File: src/rtl/imem_load_ctrl_if.sv
// Bundle of loader, CPU-fetch, memory and status signals for imem_load_ctrl.
// The slave modport is the controller's view; the master modport is its environment.
interface imem_load_ctrl_if #(
    parameter int ADDR_LEN   = 32,
    parameter int INSTR_LEN  = 32,
    parameter int IMEM_DEPTH = 1024
);
    localparam int AW = $clog2(IMEM_DEPTH);

    logic                 ld_valid;
    logic [7:0]           ld_byte;
    logic                 ld_last;
    logic                 ld_ready;
    logic                 restart;
    logic [ADDR_LEN-1:0]  cpu_pc;
    logic [INSTR_LEN-1:0] cpu_instr;
    logic                 cpu_stall;
    logic [AW-1:0]        mem_addr;
    logic [INSTR_LEN-1:0] mem_wdata;
    logic                 mem_we;
    logic [INSTR_LEN-1:0] mem_rdata;
    logic                 load_done;
    logic                 load_err;
    logic [AW:0]          load_words;

    modport slave (
        input  ld_valid, ld_byte, ld_last, restart, cpu_pc, mem_rdata,
        output ld_ready, cpu_instr, cpu_stall, mem_addr, mem_wdata, mem_we,
               load_done, load_err, load_words
    );

    modport master (
        output ld_valid, ld_byte, ld_last, restart, cpu_pc, mem_rdata,
        input  ld_ready, cpu_instr, cpu_stall, mem_addr, mem_wdata, mem_we,
               load_done, load_err, load_words
    );
endinterface

File: src/rtl/imem_load_ctrl.sv
// Instruction-memory loader: packs a byte stream into little-endian words, writes them
// to memory, then hands the memory to the CPU fetch port until a restart.
module imem_load_ctrl #(
    parameter int ADDR_LEN   = 32,
    parameter int INSTR_LEN  = 32,
    parameter int IMEM_DEPTH = 1024
) (
    input  logic              clk,
    input  logic              rst_n,
    imem_load_ctrl_if.slave   bus
);
    localparam int AW = $clog2(IMEM_DEPTH);

    typedef enum logic [1:0] {
        StLoad  = 2'd0,
        StWrite = 2'd1,
        StRun   = 2'd2,
        StErr   = 2'd3
    } state_t;

    state_t               r_state, w_state;
    logic [1:0]           r_byte_idx, w_byte_idx;
    logic [INSTR_LEN-1:0] r_asm, w_asm;
    logic                 r_last, w_last;
    logic [AW:0]          r_words, w_words;
    logic                 r_err, w_err;

    logic                 w_accept;
    logic                 w_full;
    logic                 w_pc_hi;

    assign w_accept = bus.ld_valid && (r_state == StLoad);
    assign w_full   = (r_words == (AW+1)'(IMEM_DEPTH));
    assign w_pc_hi  = ((bus.cpu_pc >> (AW + 2)) != '0);

    always_ff @(posedge clk or negedge rst_n) begin
        if (!rst_n) begin
            r_state    <= StLoad;
            r_byte_idx <= '0;
            r_asm      <= '0;
            r_last     <= 1'b0;
            r_words    <= '0;
            r_err      <= 1'b0;
        end else begin
            r_state    <= w_state;
            r_byte_idx <= w_byte_idx;
            r_asm      <= w_asm;
            r_last     <= w_last;
            r_words    <= w_words;
            r_err      <= w_err;
        end
    end

    always_comb begin
        w_state    = r_state;
        w_byte_idx = r_byte_idx;
        w_asm      = r_asm;
        w_last     = r_last;
        w_words    = r_words;
        w_err      = r_err;

        unique case (r_state)
            StLoad: begin
                if (w_accept) begin
                    if (w_full) begin
                        w_state = StErr;
                        w_err   = 1'b1;
                    end else begin
                        w_asm[int'(r_byte_idx)*8 +: 8] = bus.ld_byte;
                        w_last                         = bus.ld_last;
                        if (r_byte_idx == 2'd3 || bus.ld_last) begin
                            w_state = StWrite;
                        end else begin
                            w_byte_idx = r_byte_idx + 2'd1;
                        end
                    end
                end
            end
            StWrite: begin
                w_words    = r_words + (AW+1)'(1);
                w_byte_idx = '0;
                w_asm      = '0;
                w_state    = r_last ? StRun : StLoad;
            end
            StRun: ;
            StErr: ;
            default: w_state = StLoad;
        endcase

        // Restart wins everywhere; the WRITE-cycle strobe is decoded from r_state, so it still fires.
        if (bus.restart) begin
            w_state    = StLoad;
            w_byte_idx = '0;
            w_asm      = '0;
            w_last     = 1'b0;
            w_words    = '0;
            w_err      = 1'b0;
        end
    end

    assign bus.ld_ready   = (r_state == StLoad);
    assign bus.mem_we     = (r_state == StWrite);
    assign bus.cpu_stall  = (r_state != StRun);
    assign bus.load_done  = (r_state == StRun);
    assign bus.load_err   = r_err;
    assign bus.load_words = r_words;
    assign bus.mem_wdata  = r_asm;
    assign bus.mem_addr   = (r_state == StRun) ? bus.cpu_pc[AW+1:2] : r_words[AW-1:0];
    assign bus.cpu_instr  = ((r_state == StRun) && !w_pc_hi) ? bus.mem_rdata : '0;
endmodule

File: src/flat_wrapper.sv
// flat-port wrapper written by rule: the top's interface ports become plain ports
module imem_load_ctrl_flat 
#(
    parameter int ADDR_LEN   = 32,
    parameter int INSTR_LEN  = 32,
    parameter int IMEM_DEPTH = 1024
)
  (clk, rst_n, bus_ld_valid, bus_ld_byte, bus_ld_last, bus_restart, bus_cpu_pc, bus_mem_rdata, bus_ld_ready, bus_cpu_instr, bus_cpu_stall, bus_mem_addr, bus_mem_wdata, bus_mem_we, bus_load_done, bus_load_err, bus_load_words);
  imem_load_ctrl_if #(.ADDR_LEN(ADDR_LEN), .INSTR_LEN(INSTR_LEN), .IMEM_DEPTH(IMEM_DEPTH)) bus_i ();
  input  logic clk;
  input  logic rst_n;
  input wire logic [$bits(bus_i.ld_valid)-1:0] bus_ld_valid;
  input wire logic [$bits(bus_i.ld_byte)-1:0] bus_ld_byte;
  input wire logic [$bits(bus_i.ld_last)-1:0] bus_ld_last;
  input wire logic [$bits(bus_i.restart)-1:0] bus_restart;
  input wire logic [$bits(bus_i.cpu_pc)-1:0] bus_cpu_pc;
  input wire logic [$bits(bus_i.mem_rdata)-1:0] bus_mem_rdata;
  output wire logic [$bits(bus_i.ld_ready)-1:0] bus_ld_ready;
  output wire logic [$bits(bus_i.cpu_instr)-1:0] bus_cpu_instr;
  output wire logic [$bits(bus_i.cpu_stall)-1:0] bus_cpu_stall;
  output wire logic [$bits(bus_i.mem_addr)-1:0] bus_mem_addr;
  output wire logic [$bits(bus_i.mem_wdata)-1:0] bus_mem_wdata;
  output wire logic [$bits(bus_i.mem_we)-1:0] bus_mem_we;
  output wire logic [$bits(bus_i.load_done)-1:0] bus_load_done;
  output wire logic [$bits(bus_i.load_err)-1:0] bus_load_err;
  output wire logic [$bits(bus_i.load_words)-1:0] bus_load_words;
  assign bus_i.ld_valid = bus_ld_valid;
  assign bus_i.ld_byte = bus_ld_byte;
  assign bus_i.ld_last = bus_ld_last;
  assign bus_i.restart = bus_restart;
  assign bus_i.cpu_pc = bus_cpu_pc;
  assign bus_i.mem_rdata = bus_mem_rdata;
  assign bus_ld_ready = bus_i.ld_ready;
  assign bus_cpu_instr = bus_i.cpu_instr;
  assign bus_cpu_stall = bus_i.cpu_stall;
  assign bus_mem_addr = bus_i.mem_addr;
  assign bus_mem_wdata = bus_i.mem_wdata;
  assign bus_mem_we = bus_i.mem_we;
  assign bus_load_done = bus_i.load_done;
  assign bus_load_err = bus_i.load_err;
  assign bus_load_words = bus_i.load_words;
  imem_load_ctrl #(.ADDR_LEN(ADDR_LEN), .INSTR_LEN(INSTR_LEN), .IMEM_DEPTH(IMEM_DEPTH)) u_core (.clk(clk), .rst_n(rst_n), .bus(bus_i));
endmodule
File: config.mk
export PLATFORM = asap7
export DESIGN_NAME = imem_load_ctrl_flat
export DESIGN_NICKNAME = d
export VERILOG_FILES = /design/src/rtl/imem_load_ctrl_if.sv /design/src/rtl/imem_load_ctrl.sv /design/src/flat_wrapper.sv
export SDC_FILE = /design/constraint.sdc
export NUM_CORES = 1
export LEC_CHECK = 0
export BUFFER_PORTS_ARGS = -buffer_cell BUFx2_ASAP7_75t_R
export CAP_MARGIN = 30
export CORE_UTILIZATION = 47
export CORNER = BC
export DETAILED_ROUTE_END_ITERATION = 16
export PLACE_DENSITY = 0.8
export SYNTH_ARGS = -nofsm -noshare
export SYNTH_HDL_FRONTEND = slang
export SYNTH_SLANG_ARGS = --single-unit
export TNS_END_PERCENT = 100
File: constraint.sdc
# times in ps, capacitances in fF
create_clock -name clk -period 240 [get_ports clk]
set_clock_uncertainty 5 [all_clocks]
set_input_delay 48 -clock clk [delete_from_list [all_inputs] [get_ports clk]]
set_output_delay 48 -clock clk [all_outputs]
set_load 1 [all_outputs]
# Word level (Yosys, flattened, before mapping)
# Index checks and enable logic that the tools add are counted.
[classes]
addsub = 3
n_eq_ne = 10
shift = 2
muxes = 28
n_reduce_logical = 16
[ops]
columns = ["operator", "count"]
rows = [
  ["$mux 32", 4],
  ["$pmux 32 s2", 1],
  ["$neg 5->33", 1],
  ["$shift 8x33->32 const A", 1],
  ["$shiftx 8x33->32", 1],
  ["$bwmux 32", 1],
  ["$reduce_bool 32->1", 1],
  ["$mux 11", 2],
  ["$mux 2", 9],
  ["$reduce_and 3->1", 4],
  ["$add 11x1->11 const B", 1],
  ["$eq 11x11->1 const B", 1],
  ["$mux 10", 1],
  ["$mux 1", 8],
  ["$pmux 2 s2", 2],
  ["$reduce_bool 2->1", 4],
  ["$ne 3x3->1 const B", 2],
  ["$eq 2x2->1 const B", 2],
  ["$ne 2x2->1 const B", 2],
  ["$ne 4x2->1 const B", 1],
  ["$reduce_and 4->1", 1],
  ["$ne 3x2->1 const B", 1],
  ["$reduce_bool 3->1", 1],
  ["$add 2x1->2 const B", 1],
  ["other kinds (5)", 6],
]
[word_totals]
reg_bits = 49
inputBits = 77
output_inout_bits = 90
elab_cells = 65

# Longest topological paths before layout
# Gate-level depths: netlist (run 1).
[logic_depth]
depth_word = 7
mapped_depth = 7
ltp_nobuf = 5

# Worst setup path after synthesis (run 1)
# Ideal clock, no wire load.
[synth_timing]
path_type = "input to output"
from = "input bus_cpu_pc[13]"
to = "output bus_cpu_instr[10]"
arrival_ps = 174.5
required_time_ps = 187.0
path_slack_ps = 12.5
cell_stages = 6
n_path_buf = 1
path_cell_list = "OR4x1 > OR5x1 > OR3x1 > NOR2x2 > BUFx6f > AND2x2"
[synth_via]
elab_chain_cells = 4
[synth_lines]
columns = ["element", "line_no", "source"]
rows = [
  ["from (decl)", "flat_wrapper.sv:16", "input wire logic [$bits(bus_i.cpu_pc)-1:0] bus_cpu_pc;"],
  ["$reduce_bool 32->1", "imem_load_ctrl.sv:34", "assign w_pc_hi = ((bus.cpu_pc >> (AW + 2)) != '0);"],
  ["$logic_not 1->1", "imem_load_ctrl.sv:109", "assign bus.cpu_instr = ((r_state == StRun) && !w_pc_hi) ? bus.mem_rdata : '0;"],
  ["$logic_and 1x1->1", "imem_load_ctrl.sv:109", ""],
  ["$mux 32", "imem_load_ctrl.sv:109", ""],
  ["to (decl)", "flat_wrapper.sv:19", "output wire logic [$bits(bus_i.cpu_instr)-1:0] bus_cpu_instr;"],
]
# Every way passes these cells.

# Worst setup path in the final report (run 1)
[layout_timing]
from = "register u_core.r_state[1]"
to = "output bus_cpu_instr[2]"
[layout_via]
elab_chain_cells = 3
[layout_lines]
columns = ["element", "line_no", "source"]
rows = [
  ["from (decl)", "imem_load_ctrl.sv:21", "state_t r_state, w_state;"],
  ["from (signal assigned)", "imem_load_ctrl.sv:38", "r_state <= StLoad;"],
  ["from (signal assigned)", "imem_load_ctrl.sv:45", "r_state <= w_state;"],
  ["$eq 2x2->1", "imem_load_ctrl.sv:109", ""],
  ["$logic_and 1x1->1", "imem_load_ctrl.sv:109", ""],
  ["$mux 32", "imem_load_ctrl.sv:109", ""],
]
# Every way passes these cells.

==> out/results.ini, run 1 <==
[detailed_routing]
detail-route-antenna-nets=0
wirelength_mm=1.10
vias_per_cell=6.34
route.m3.wl_um=523
num_vias=3651
dr_wl_m4_um=128
drc_errors=0
drt-m2-wl_um=363
drt_pass1_iterations=4
wl_per_cell_um=1.90
initialDrtViolationCount=37

[sta]
slew_violations=0
period_needed_ps=263
hold_viol_final=0
setup_viol=32
slew_headroom_pct=49.9
setup_ws_ps=-22.9
tightest_slew_ps=160
finalCritPeriodShare_pct=110
grt_setup_unrepaired=yes
fmax_mhz=3800

[die]
fp-row-count=34
core_area_um2=85.3
start_util_pct=47.9
die_area_um2=128
fp.dieH_um=11.3
io_pins=167
die_w_um=11.3

[status]
failed_checks=negative setup slack
status=finished with violations

[clock_tree]
htreeDepth=2
root_buffer=BUFx2
clock_sinks=49
cts_tree=built
clk_path_buf_depth=2
ctsHoldBuffers=0
numCtsBuffers=5
clk_pin_slew_ps=34
postCtsSetupRepairBufs=0
clock_latency_ps=43

[cells_and_area]
layout.cells.most_common_list=BUFx2, INVx1, DFFASRHQNx1, TIEHIx1, AO22x1
drive_above_1_share_pct=48.0
design_area_um2=58.4
final_common_cell=BUFx2
syn_to_final_growth_pct=42.9
fin_cells=576
antenna_cells=0
final_nets=584

[global_route]
track_usage_pct=10.1
grt_pass1_wl_mm=1.66
grt_overflow=0
grt_pass1_vias=3415
grt_max_degree=50

[power_and_ir_drop]
power-per-cell-area_mw_per_mm2=10500
p_sw_share_pct=39.7
p_leak_nw=32.0
p_comb_share_pct=35.0
irDropWorstVdd_mv=3.05
intPower_mw=0.370
clkPwrFrac_pct=28.0
p_seq_share_pct=37.0
p_sw_mw=0.244

[placement]
placed_cell_area_um2=56.2
dpl.cell_count=567
hpwl_um=840
gp_congestion=0.548
io_buffers=164
post-place-ws_ps=-16.4

[synth]
postSynthRegisterBits=49
synth_cell_types=33
synth_area_leader_cell=DFFASRHQNx1
yosys_warnings=1
netlist.area_leader.share_pct=45.5
synth.avg_cell_area_um2=0.139
yosysSeqAreaShare_pct=45.5
synth_area_leaders=DFFASRHQNx1, AO22x1, AND2x2, INVx1, AND3x1
synth_area_um2=40.9
syn_inst=293

[worst_setup_path]
arrival_ps=210
cp-start-kind=flip-flop
slowest_stage=DFFASRHQNx1
path_class=flip-flop to primary output
crit_fanout=12
worstPathCellList=INVx3, NAND2x2, OR5x1, NOR2x2, BUFx6f, AND2x2, BUFx2
worst_ep_required_time_ps=187
cpPeakStageDelay_ps=54
endpoint_kind=primary output

[job]
maxCapViolCount=0

[hold_path]
hold_path_class=input pin to flip-flop

[power by group through the flow]
stage / Sequential (mW) / Combinational [mW] / Clock [mW]
6_report: 0.227 / 0.215 / 0.171
5_1_grt: 0.229 / 0.224 / 0.181
4_1_cts: 0.227 / 0.213 / 0.174
3_5_place_dp: 0.232 / 0.212 / 0
3_3_place_gp: 0.232 / 0.210 / 0
2_1_floorplan: 0.228 / 0.146 / 0
[state kept, by name, summed over array words and instances (netlist names)]
register / count
u_core.bus.mem_wdata: 32
u_core.bus.load_words: 11
u_core.r_byte_idx: 2
u_core.r_state: 2
u_core.bus.load_err: 1
u_core.r_last: 1
[cell type report]
type,instances,area [um2]
Tie cell,49,2.14
Fill cell,475,26.9
Multi-Input combinational cell,178,19.0
Tap cell,68,1.98
Clock buffer,6,0.598
Clock inverter,2,0.204
Sequential cell,49,18.6
Inverter,51,2.26
Timing Repair Buffer,173,13.6
[worst max-delay path, delay by kind of cell, from the launching register on]
family	cells	cell delay (ps)
buf+inv	3	42
flops	1	54
simple gates	4	69
[kinds of logic after synthesis]
group	count (synthesis)	share of synthesized area, %
AND/OR/NAND/NOR	107	23.9
AO/OA/AOI/OAI	67	19.8
buffers and inverters	65	9.10
flip-flops	49	45.5
XOR/XNOR	4	1.61
other	1	0.107
[per-stage QoR]
stage / total power, mW / hold slack (ps) / utilization, % / TNS (ps)
4_1_cts: 0.614 / 3.66 / 68.5 / -687
5_1_grt: 0.633 / 3.29 / 68.5 / -899
6_report: 0.613 / 5.04 / 68.5 / -685
2_1_floorplan: 0.374 / 26.1 / - / 0
3_3_place_gp: 0.442 / 41.1 / 66.0 / -457
3_5_place_dp: 0.445 / 41.0 / 66.0 / -477
[worst paths after layout]
kind                                                from                       end  slack, ps  depth (start not counted)
worst max register to register         u_core.r_state[0]  u_core.bus.mem_wdata[18]         18                          6
min in group asynchronous                          rst_n  u_core.bus.mem_wdata[27]         23                          1
worst min-delay path                         bus_restart         u_core.r_state[1]          5                          2
worst max-delay path                   u_core.r_state[1]          bus_cpu_instr[2]        -23                          7
max in group asynchronous                          rst_n             u_core.r_last        169                          1
worst min register to register  u_core.bus.mem_wdata[17]  u_core.bus.mem_wdata[17]         41                          2
[Yosys cell counts, drive strengths merged]
| master | number |
|---|---|
| AOI21 | 1 |
| XNOR2 | 4 |
| OA211 | 1 |
| AOI22 | 2 |
| TIEHI | 1 |
| OAI21 | 4 |
| AO21 | 18 |
| AND4 | 4 |
| OR5 | 6 |
| OR4 | 5 |
| AO211 | 1 |
| AO22 | 33 |
| OR2 | 5 |
| NOR2 | 8 |
| BUF | 14 |
| INV | 51 |
| NAND2 | 14 |
| OA21 | 3 |
| OR3 | 6 |
| AOI211 | 1 |
| AO32 | 2 |
| DFFASRHQN | 49 |
| AND3 | 22 |
| OAI22 | 1 |
| AND2 | 37 |
[timing repair]
action                                  in CTS  in global routing
gates cloned                                 1                  0
endpoints found under the setup margin      32                 32
resized for setup                           30                  0
pin swaps                                    2                  0
[layer usage]
layer | part of all wire (%) | GRT usage (%)
M7 | 0 | 0
M6 | 0 | 0
M5 | 7.3 | 4.06
M4 | 12 | 2.76
M3 | 48 | 21.1
M2 | 33 | 21.7
Note: power is estimated with default switching activity, not from simulation.
==> run 2: changes to the inputs <==
--- a/config.mk
+++ b/config.mk
@@ -5,12 +5,13 @@
 export SDC_FILE = /design/constraint.sdc
 export NUM_CORES = 1
 export LEC_CHECK = 0
+export ABC_AREA = 1
 export BUFFER_PORTS_ARGS = -buffer_cell BUFx2_ASAP7_75t_R
 export CAP_MARGIN = 30
-export CORE_UTILIZATION = 47
+export CORE_UTILIZATION = 51
 export CORNER = BC
 export DETAILED_ROUTE_END_ITERATION = 16
-export PLACE_DENSITY = 0.8
+export PLACE_DENSITY = 0.81
 export SYNTH_ARGS = -nofsm -noshare
 export SYNTH_HDL_FRONTEND = slang
 export SYNTH_SLANG_ARGS = --single-unit
==> out/results.ini, run 2 <==
[synth]
postSynthRegisterBits=49  ; unchanged
synthSimpleGateAreaFrac_pct=40.1  ; was 23.9%
yosys_warnings=1  ; unchanged
synth_area_um2=53.0  ; was 40.9 um2
synth_cell_types=24  ; was 33
yosysSeqAreaShare_pct=35.1  ; was 45.5%
synth_fa_ha_area_share_pct=0  ; unchanged
syn_inst=388  ; was 293
synth_area_leader_cell=DFFASRHQNx1  ; unchanged
synth_xor_area_share_pct=0  ; was 1.61%
yosysMostFrequentCell=INVx1  ; unchanged
netlist.area_leader.share_pct=35.1  ; was 45.5%
synth_compound_area_share_pct=14.7  ; was 19.8%
synth_comb_area_leader=simple AND/OR/NAND/NOR gates  ; unchanged
synth_common_cells=INVx1, DFFASRHQNx1, AND2x2, OAI21x1, NAND3x1  ; was INVx1, DFFASRHQNx1, AND2x2, AO22x1, AND3x1
synth_area_leaders=DFFASRHQNx1, NAND3x1, OAI21x1, NAND2x2, AND2x2  ; was DFFASRHQNx1, AO22x1, AND2x2, INVx1, AND3x1
synth.avg_cell_area_um2=0.137  ; was 0.139 um2
synth_ff_type=DFFASRHQNx1  ; unchanged
synth-async-reset-ratio_pct=100  ; unchanged

[cells_and_area]
syn_to_final_growth_pct=34.6  ; was 42.9%
antenna_cells=0  ; unchanged
fillers=549  ; was 475
largest_reg_flops=32  ; unchanged
fin_cells=685  ; was 576
drive_above_1_share_pct=47.3  ; was 48.0%
design_area_um2=71.3  ; was 58.4 um2
final_nets=687  ; was 584
final_common_cell=BUFx2  ; unchanged
layout.cells.most_common_list=BUFx2, INVx1, DFFASRHQNx1, TIEHIx1  ; was BUFx2, INVx1, DFFASRHQNx1, TIEHIx1, AO22x1

[status]
status=finished with violations  ; unchanged
failed_checks=negative setup slack  ; unchanged

[power_and_ir_drop]
irDropWorstVdd_mv=5.33  ; was 3.05 mV
p_leak_nw=41.7  ; was 32.0 nW
power-per-cell-area_mw_per_mm2=12000  ; was 10500 mW/mm2

[detailed_routing]
drt_pass1_iterations=4  ; unchanged
detail-route-antenna-nets=0  ; unchanged
wirelength_mm=1.24  ; was 1.10 mm
wl_per_cell_um=1.81  ; was 1.90 um
vias_per_cell=6.11  ; was 6.34
initialDrtViolationCount=54  ; was 37
num_vias=4188  ; was 3651
drc_errors=0  ; unchanged

[worst_setup_path]
endpoint_kind=primary output  ; unchanged
path_class=flip-flop to primary output  ; unchanged
arrival_ps=196  ; was 210 ps
critPathLaunch=u_core.r_state[1]  ; unchanged
crit_fanout=8  ; was 12
cp-start-kind=flip-flop  ; unchanged
worst_ep_required_time_ps=187  ; about the same
reg2reg_from=u_core.r_state[0]  ; unchanged

[placement]
io_buffers=164  ; unchanged
dpl.cell_count=668  ; was 567
gp_congestion=0.523  ; was 0.548
hpwl_um=988  ; was 840 um
placed_cell_area_um2=68.1  ; was 56.2 um2

[clock_tree]
ctsHoldBuffers=0  ; unchanged
cts_tree=built  ; unchanged
clock_sinks=49  ; unchanged
root_buffer=BUFx2  ; unchanged
clk_pin_slew_ps=37  ; was 34 ps
clock_latency_ps=44  ; was 43 ps
clk_path_buf_depth=2  ; unchanged
htreeDepth=2  ; unchanged
numCtsBuffers=5  ; unchanged

[job]
maxCapViolCount=0  ; unchanged

[die]
die_area_um2=149  ; was 128 um2
start_util_pct=52.2  ; was 47.9%
die_w_um=12.2  ; was 11.3 um
core_area_um2=101  ; was 85.3 um2
fp.dieH_um=12.2  ; was 11.3 um
fp-row-count=37  ; was 34
io_pins=167  ; unchanged

[hold_path]
hp-start=bus_restart  ; unchanged
hold_path_class=input pin to flip-flop  ; unchanged

[global_route]
grt_pass1_vias=4177  ; was 3415
track_usage_pct=10.1  ; about the same
grt_util_m2_pct=21.2  ; was 21.7%
use_m3_pct=21.1  ; about the same
grt_pass1_wl_mm=1.98  ; was 1.66 mm
m4_usage_pct=2.73  ; was 2.76%
top_usage_layer=M2  ; unchanged
grt_max_degree=50  ; unchanged
grt_overflow=0  ; unchanged

[sta]
setup_ws_ps=-9.43  ; was -22.9 ps
tightest_slew_ps=186  ; was 160 ps
slew_headroom_pct=41.8  ; was 49.9%
period_needed_ps=249  ; was 263 ps
hold_ws_ps=9.36  ; was 5.04 ps
finalCritPeriodShare_pct=104  ; was 110%
fmax_mhz=4010  ; was 3800 MHz
grt_setup_unrepaired=yes  ; unchanged
slew_violations=0  ; unchanged
hold_viol_final=0  ; unchanged
setup_viol=33  ; was 32

## run 2: changes by cell type after synthesis, moves of 5 or more
cell,before,now
OR3x1,6,0
OAI21x1,4,42
OR2x2,5,0
NAND3x1,0,36
AND2x2,37,46
NAND2x2,0,28
AOI21x1,1,6
AO22x1,31,0
OR5x1,6,0
NOR2x1,7,25
NAND2x1,14,25
AO21x2,5,0
## run 2: through the flow
stage | TNS (ps) | setup WS [ps] | util, % | power, mW
after floorplan | 0 | 27.6 | - | 0.612
after global placement | 0 | 16.6 | 67.1 | 0.694
after detailed placement | 0 | 16.1 | 67.1 | 0.700
after CTS | -227 | -7.46 | 69.3 | 0.857
after global routing | -506 | -16.2 | 70.3 | 0.887
final | -256 | -9.43 | 70.3 | 0.855
## run 2: area by class of cell
| class | count | area (um2) | area share, % |
|---|---|---|---|
| clock buffers | 5 | 0.365 | 0.511 |
| clock inverters | 3 | 0.292 | 0.409 |
| well taps | 74 | 2.16 | 3.03 |
| repair buffers | 189 | 15.5 | 21.7 |
| tie cells | 49 | 2.14 | 3.01 |
| inverters | 56 | 2.58 | 3.62 |
| multi-input cells | 260 | 29.7 | 41.6 |
| flip-flops and latches | 49 | 18.6 | 26.1 |
## run 2: critical path: stages, from the launching register on
cell,delay [ps]
DFFASRHQNx1,57
INVx4,10
NAND2x2,7
NOR2x1,9
AND3x4,24
BUFx6f,16
AND2x2,15
BUFx3,12
## run 2: path summary, 6_finish.rpt
check / slack [ps] / depth (start not counted) / to
setup / recovery: -9 / 7 / bus_cpu_instr[13]
hold / removal: 9 / 2 / u_core.bus.load_words[6]
setup reg to reg: 12 / 8 / u_core.bus.mem_wdata[17]
hold reg to reg: 39 / 1 / u_core.r_last
max in group asynchronous: 163 / 1 / u_core.bus.mem_wdata[11]
min in group asynchronous: 12 / 1 / u_core.bus.mem_wdata[31]
## run 2: cells by family (layout without fill, tap and decap cells)
group	after synthesis	after routing
AOI/OAI and AO/OA	71	71
buffers and inverters	78	253
DFF	49	49
and+or+nand+nor	189	189
other	1	49
## run 2: layer usage
| metal | wire length (um) | share of wire, % | vias to the layer above |
|---|---|---|---|
| M4 | 123 | 9.9 | 127 |
| M3 | 610 | 49 | 332 |
| M1 | - | - | 1618 |
| M2 | 393 | 32 | 2111 |
| M5 | 114 | 9.2 | 0 |
| M6 | 0 | 0 | 0 |
| M7 | 0 | 0 | - |
## run 2: power breakdown
part	total [mW]	switching, mW	internal (mW)
sequential	0.268	0.0234	0.244
combinational	0.435	0.273	0.162
clock	0.152	0.112	0.0399
total	0.855	0.409	0.446
## run 2: repair_timing
action | in CTS | in global routing
setup endpoints to repair | 43 | 62
cloned | 3 | 0
pin swaps | 3 | 3
resized for setup | 46 | 14
setup buffers | 4 | 2
==> run 3: changes to the inputs <==
--- a/config.mk
+++ b/config.mk
@@ -8,10 +8,10 @@
 export ABC_AREA = 1
 export BUFFER_PORTS_ARGS = -buffer_cell BUFx2_ASAP7_75t_R
 export CAP_MARGIN = 30
-export CORE_UTILIZATION = 51
+export CORE_UTILIZATION = 55
 export CORNER = BC
 export DETAILED_ROUTE_END_ITERATION = 16
-export PLACE_DENSITY = 0.81
+export PLACE_DENSITY = 0.95
 export SYNTH_ARGS = -nofsm -noshare
 export SYNTH_HDL_FRONTEND = slang
 export SYNTH_SLANG_ARGS = --single-unit
==> constraint.sdc (replaced) <==
# times in ps, capacitances in fF
create_clock -name clk -period 300 [get_ports clk]
set_clock_uncertainty 5 [all_clocks]
set_input_delay 60 -clock clk [delete_from_list [all_inputs] [get_ports clk]]
set_output_delay 60 -clock clk [all_outputs]
set_load 1 [all_outputs]
==> out/results.ini, run 3 (synthesis results as in run 2) <==
[status]
status=finished clean  ; was finished with violations

[cells_and_area]
drive_above_1_share_pct=45.4  ; was 47.3%
largest_reg_flops=32  ; unchanged
antenna_cells=0  ; unchanged
ff_latch_area_um2=18.6  ; unchanged
final_nets=669  ; was 687
layout.cells.most_common_list=BUFx2, INVx1, DFFASRHQNx1, TIEHIx1, AND2x2  ; was BUFx2, INVx1, DFFASRHQNx1, TIEHIx1
syn_to_final_growth_pct=28.5  ; was 34.6%
final_common_cell=BUFx2  ; unchanged
multi_input_area_um2=29.0  ; was 29.7 um2
fillers=453  ; was 549

[worst_setup_path]
path_class=flip-flop to primary output  ; unchanged
crit_fanout=32  ; was 8
endpoint_kind=primary output  ; unchanged
worst_ep_required_time_ps=235  ; was 187 ps
cp-start-kind=flip-flop  ; unchanged
reg2reg_to=u_core.bus.mem_wdata[25]  ; was u_core.bus.mem_wdata[17]
regToRegSetupSlack_ps=35  ; was 12 ps
arrival_ps=225  ; was 196 ps
worstRegToRegCells=8  ; unchanged
reg2reg_from=u_core.r_state[0]  ; unchanged

[power_and_ir_drop]
power-per-cell-area_mw_per_mm2=10300  ; was 12000 mW/mm2
p_leak_nw=37.1  ; was 41.7 nW
p_total_mw=0.698  ; was 0.855 mW
irDropWorstVdd_mv=4.36  ; was 5.33 mV

[hold_path]
hold_end=u_core.bus.load_words[6]  ; unchanged
hold_path_depth=2  ; unchanged
hold_path_class=input pin to flip-flop  ; unchanged
hp-start=bus_restart  ; unchanged

[sta]
hold_viol_final=0  ; unchanged
finalCritPeriodShare_pct=96.7
grt_setup_unrepaired=no  ; was yes
tightest_slew_ps=173  ; was 186 ps
tns_ps=0  ; was -256 ps
fmax_mhz=3450
slew_violations=0  ; unchanged
setup_viol=0  ; was 33
period_needed_ps=290
slew_headroom_pct=45.9  ; was 41.8%

[die]
fp-row-count=36  ; was 37
die_w_um=11.8  ; was 12.2 um
start_util_pct=55.8  ; was 52.2%
die_area_um2=140  ; was 149 um2
fp.dieH_um=11.8  ; was 12.2 um
core_area_um2=95.0  ; was 101 um2
io_pins=167  ; unchanged

[detailed_routing]
drt_pass1_iterations=4  ; unchanged
vias_per_cell=6.41  ; was 6.11
wl_per_cell_um=1.89  ; was 1.81 um
drc_errors=0  ; unchanged
initialDrtViolationCount=71  ; was 54
num_vias=4263  ; was 4188
detail-route-antenna-nets=0  ; unchanged
wirelength_mm=1.26  ; was 1.24 mm

[clock_tree]
ctsHoldBuffers=0  ; unchanged
clock_sinks=49  ; unchanged
clk_path_buf_depth=2  ; unchanged
htreeDepth=2  ; unchanged
clock_latency_ps=42  ; was 44 ps
cts_tree=built  ; unchanged
root_buffer=BUFx2  ; unchanged
clk_pin_slew_ps=33  ; was 37 ps
numCtsBuffers=5  ; unchanged

[placement]
hpwl_mm=1.03  ; was 988 um
io_buffers=164  ; unchanged
gp_congestion=0.586  ; was 0.523

[job]
maxCapViolCount=0  ; unchanged

[global_route]
grt_pass1_wl_mm=1.96  ; was 1.98 mm
track_usage_pct=10.9  ; was 10.1%
grt_overflow=0  ; unchanged
grt_max_degree=50  ; unchanged
grt_pass1_vias=4165  ; was 4177

-- run 3: cell count changes in the layout (fill, tap and decap cells not counted), sizes merged --
cell / before / now
BUF: 194 / 179
INV: 59 / 56
-- run 3: timing repair --
action,4_1_cts,5_1_grt
setup endpoints to repair,32,29
gates cloned,0,0
resized for setup,0,1
setup buffers,1,0
-- run 3: per-stage QoR --
stage / hold WS [ps] / cell area [um2] / worst slack [ps] / instances / util, %
final: 22.4 / 68.1 / 9.82 / 665 / 71.6
after floorplan: 34.9 / 55.1 / 75.6 / 436 / -
after detailed placement: 38.2 / 67.0 / 44.1 / 656 / 70.6
after global placement: 37.8 / 67.0 / 46.0 / 656 / 70.6
after global routing: 20.0 / 68.1 / 1.53 / 665 / 71.6
after CTS: 22.9 / 68.0 / 7.89 / 665 / 71.6
-- run 3: per-layer routing --
metal | vias to the layer above | part of all wire, % | GRT usage, % | routed length, um
M7 | - | 0 | 0 | 0
M6 | 0 | 0 | 0 | 0
M5 | 0 | 8.2 | 3.67 | 103
M4 | 124 | 13 | 3.69 | 161
M3 | 379 | 50 | 22.6 | 623
M2 | 2178 | 29 | 23.5 | 369
M1 | 1582 | - | - | -
-- run 3: how the worst max path moves through the flow --
stage               depth (start not counted)              start  slack (ps)           endpoint
floorplan                                   6  u_core.r_state[1]          76  bus_cpu_instr[10]
global placement                            7  u_core.r_state[1]          46   bus_cpu_instr[5]
detailed placement                          7  u_core.r_state[1]          44  bus_cpu_instr[23]
CTS                                         7  u_core.r_state[1]           8  bus_cpu_instr[23]
global route                                7  u_core.r_state[1]           2  bus_cpu_instr[20]
finish                                      7  u_core.r_state[1]          10  bus_cpu_instr[23]
-- run 3: final cells by class --
cell class                      instances  share of cell area, %
Multi-Input combinational cell        260                   42.7
Sequential cell                        49                   27.3
Timing Repair Buffer                  171                   18.7
Inverter                               56                   3.79
Tie cell                               49                   3.15
Tap cell                               72                   3.08
Clock buffer                            8                   1.33
-- run 3: report_power, final --
group | internal [mW] | leakage, nW | switching [mW] | total (mW)
Combinational | 0.115 | 31.4 | 0.216 | 0.332
Clock | 0.0723 | 0.718 | 0.0783 | 0.151
Sequential | 0.195 | 4.99 | 0.0202 | 0.216
Total | 0.383 | 37.1 | 0.315 | 0.698
-- run 3: worst max-delay path, cell delays in order (launching register included) --
cell         delay, ps
DFFASRHQNx1         56
INVx4               18
NAND2x1             17
NOR2x1              12
AND3x1              15
BUFx4f              23
AND2x2              23
BUFx2               14
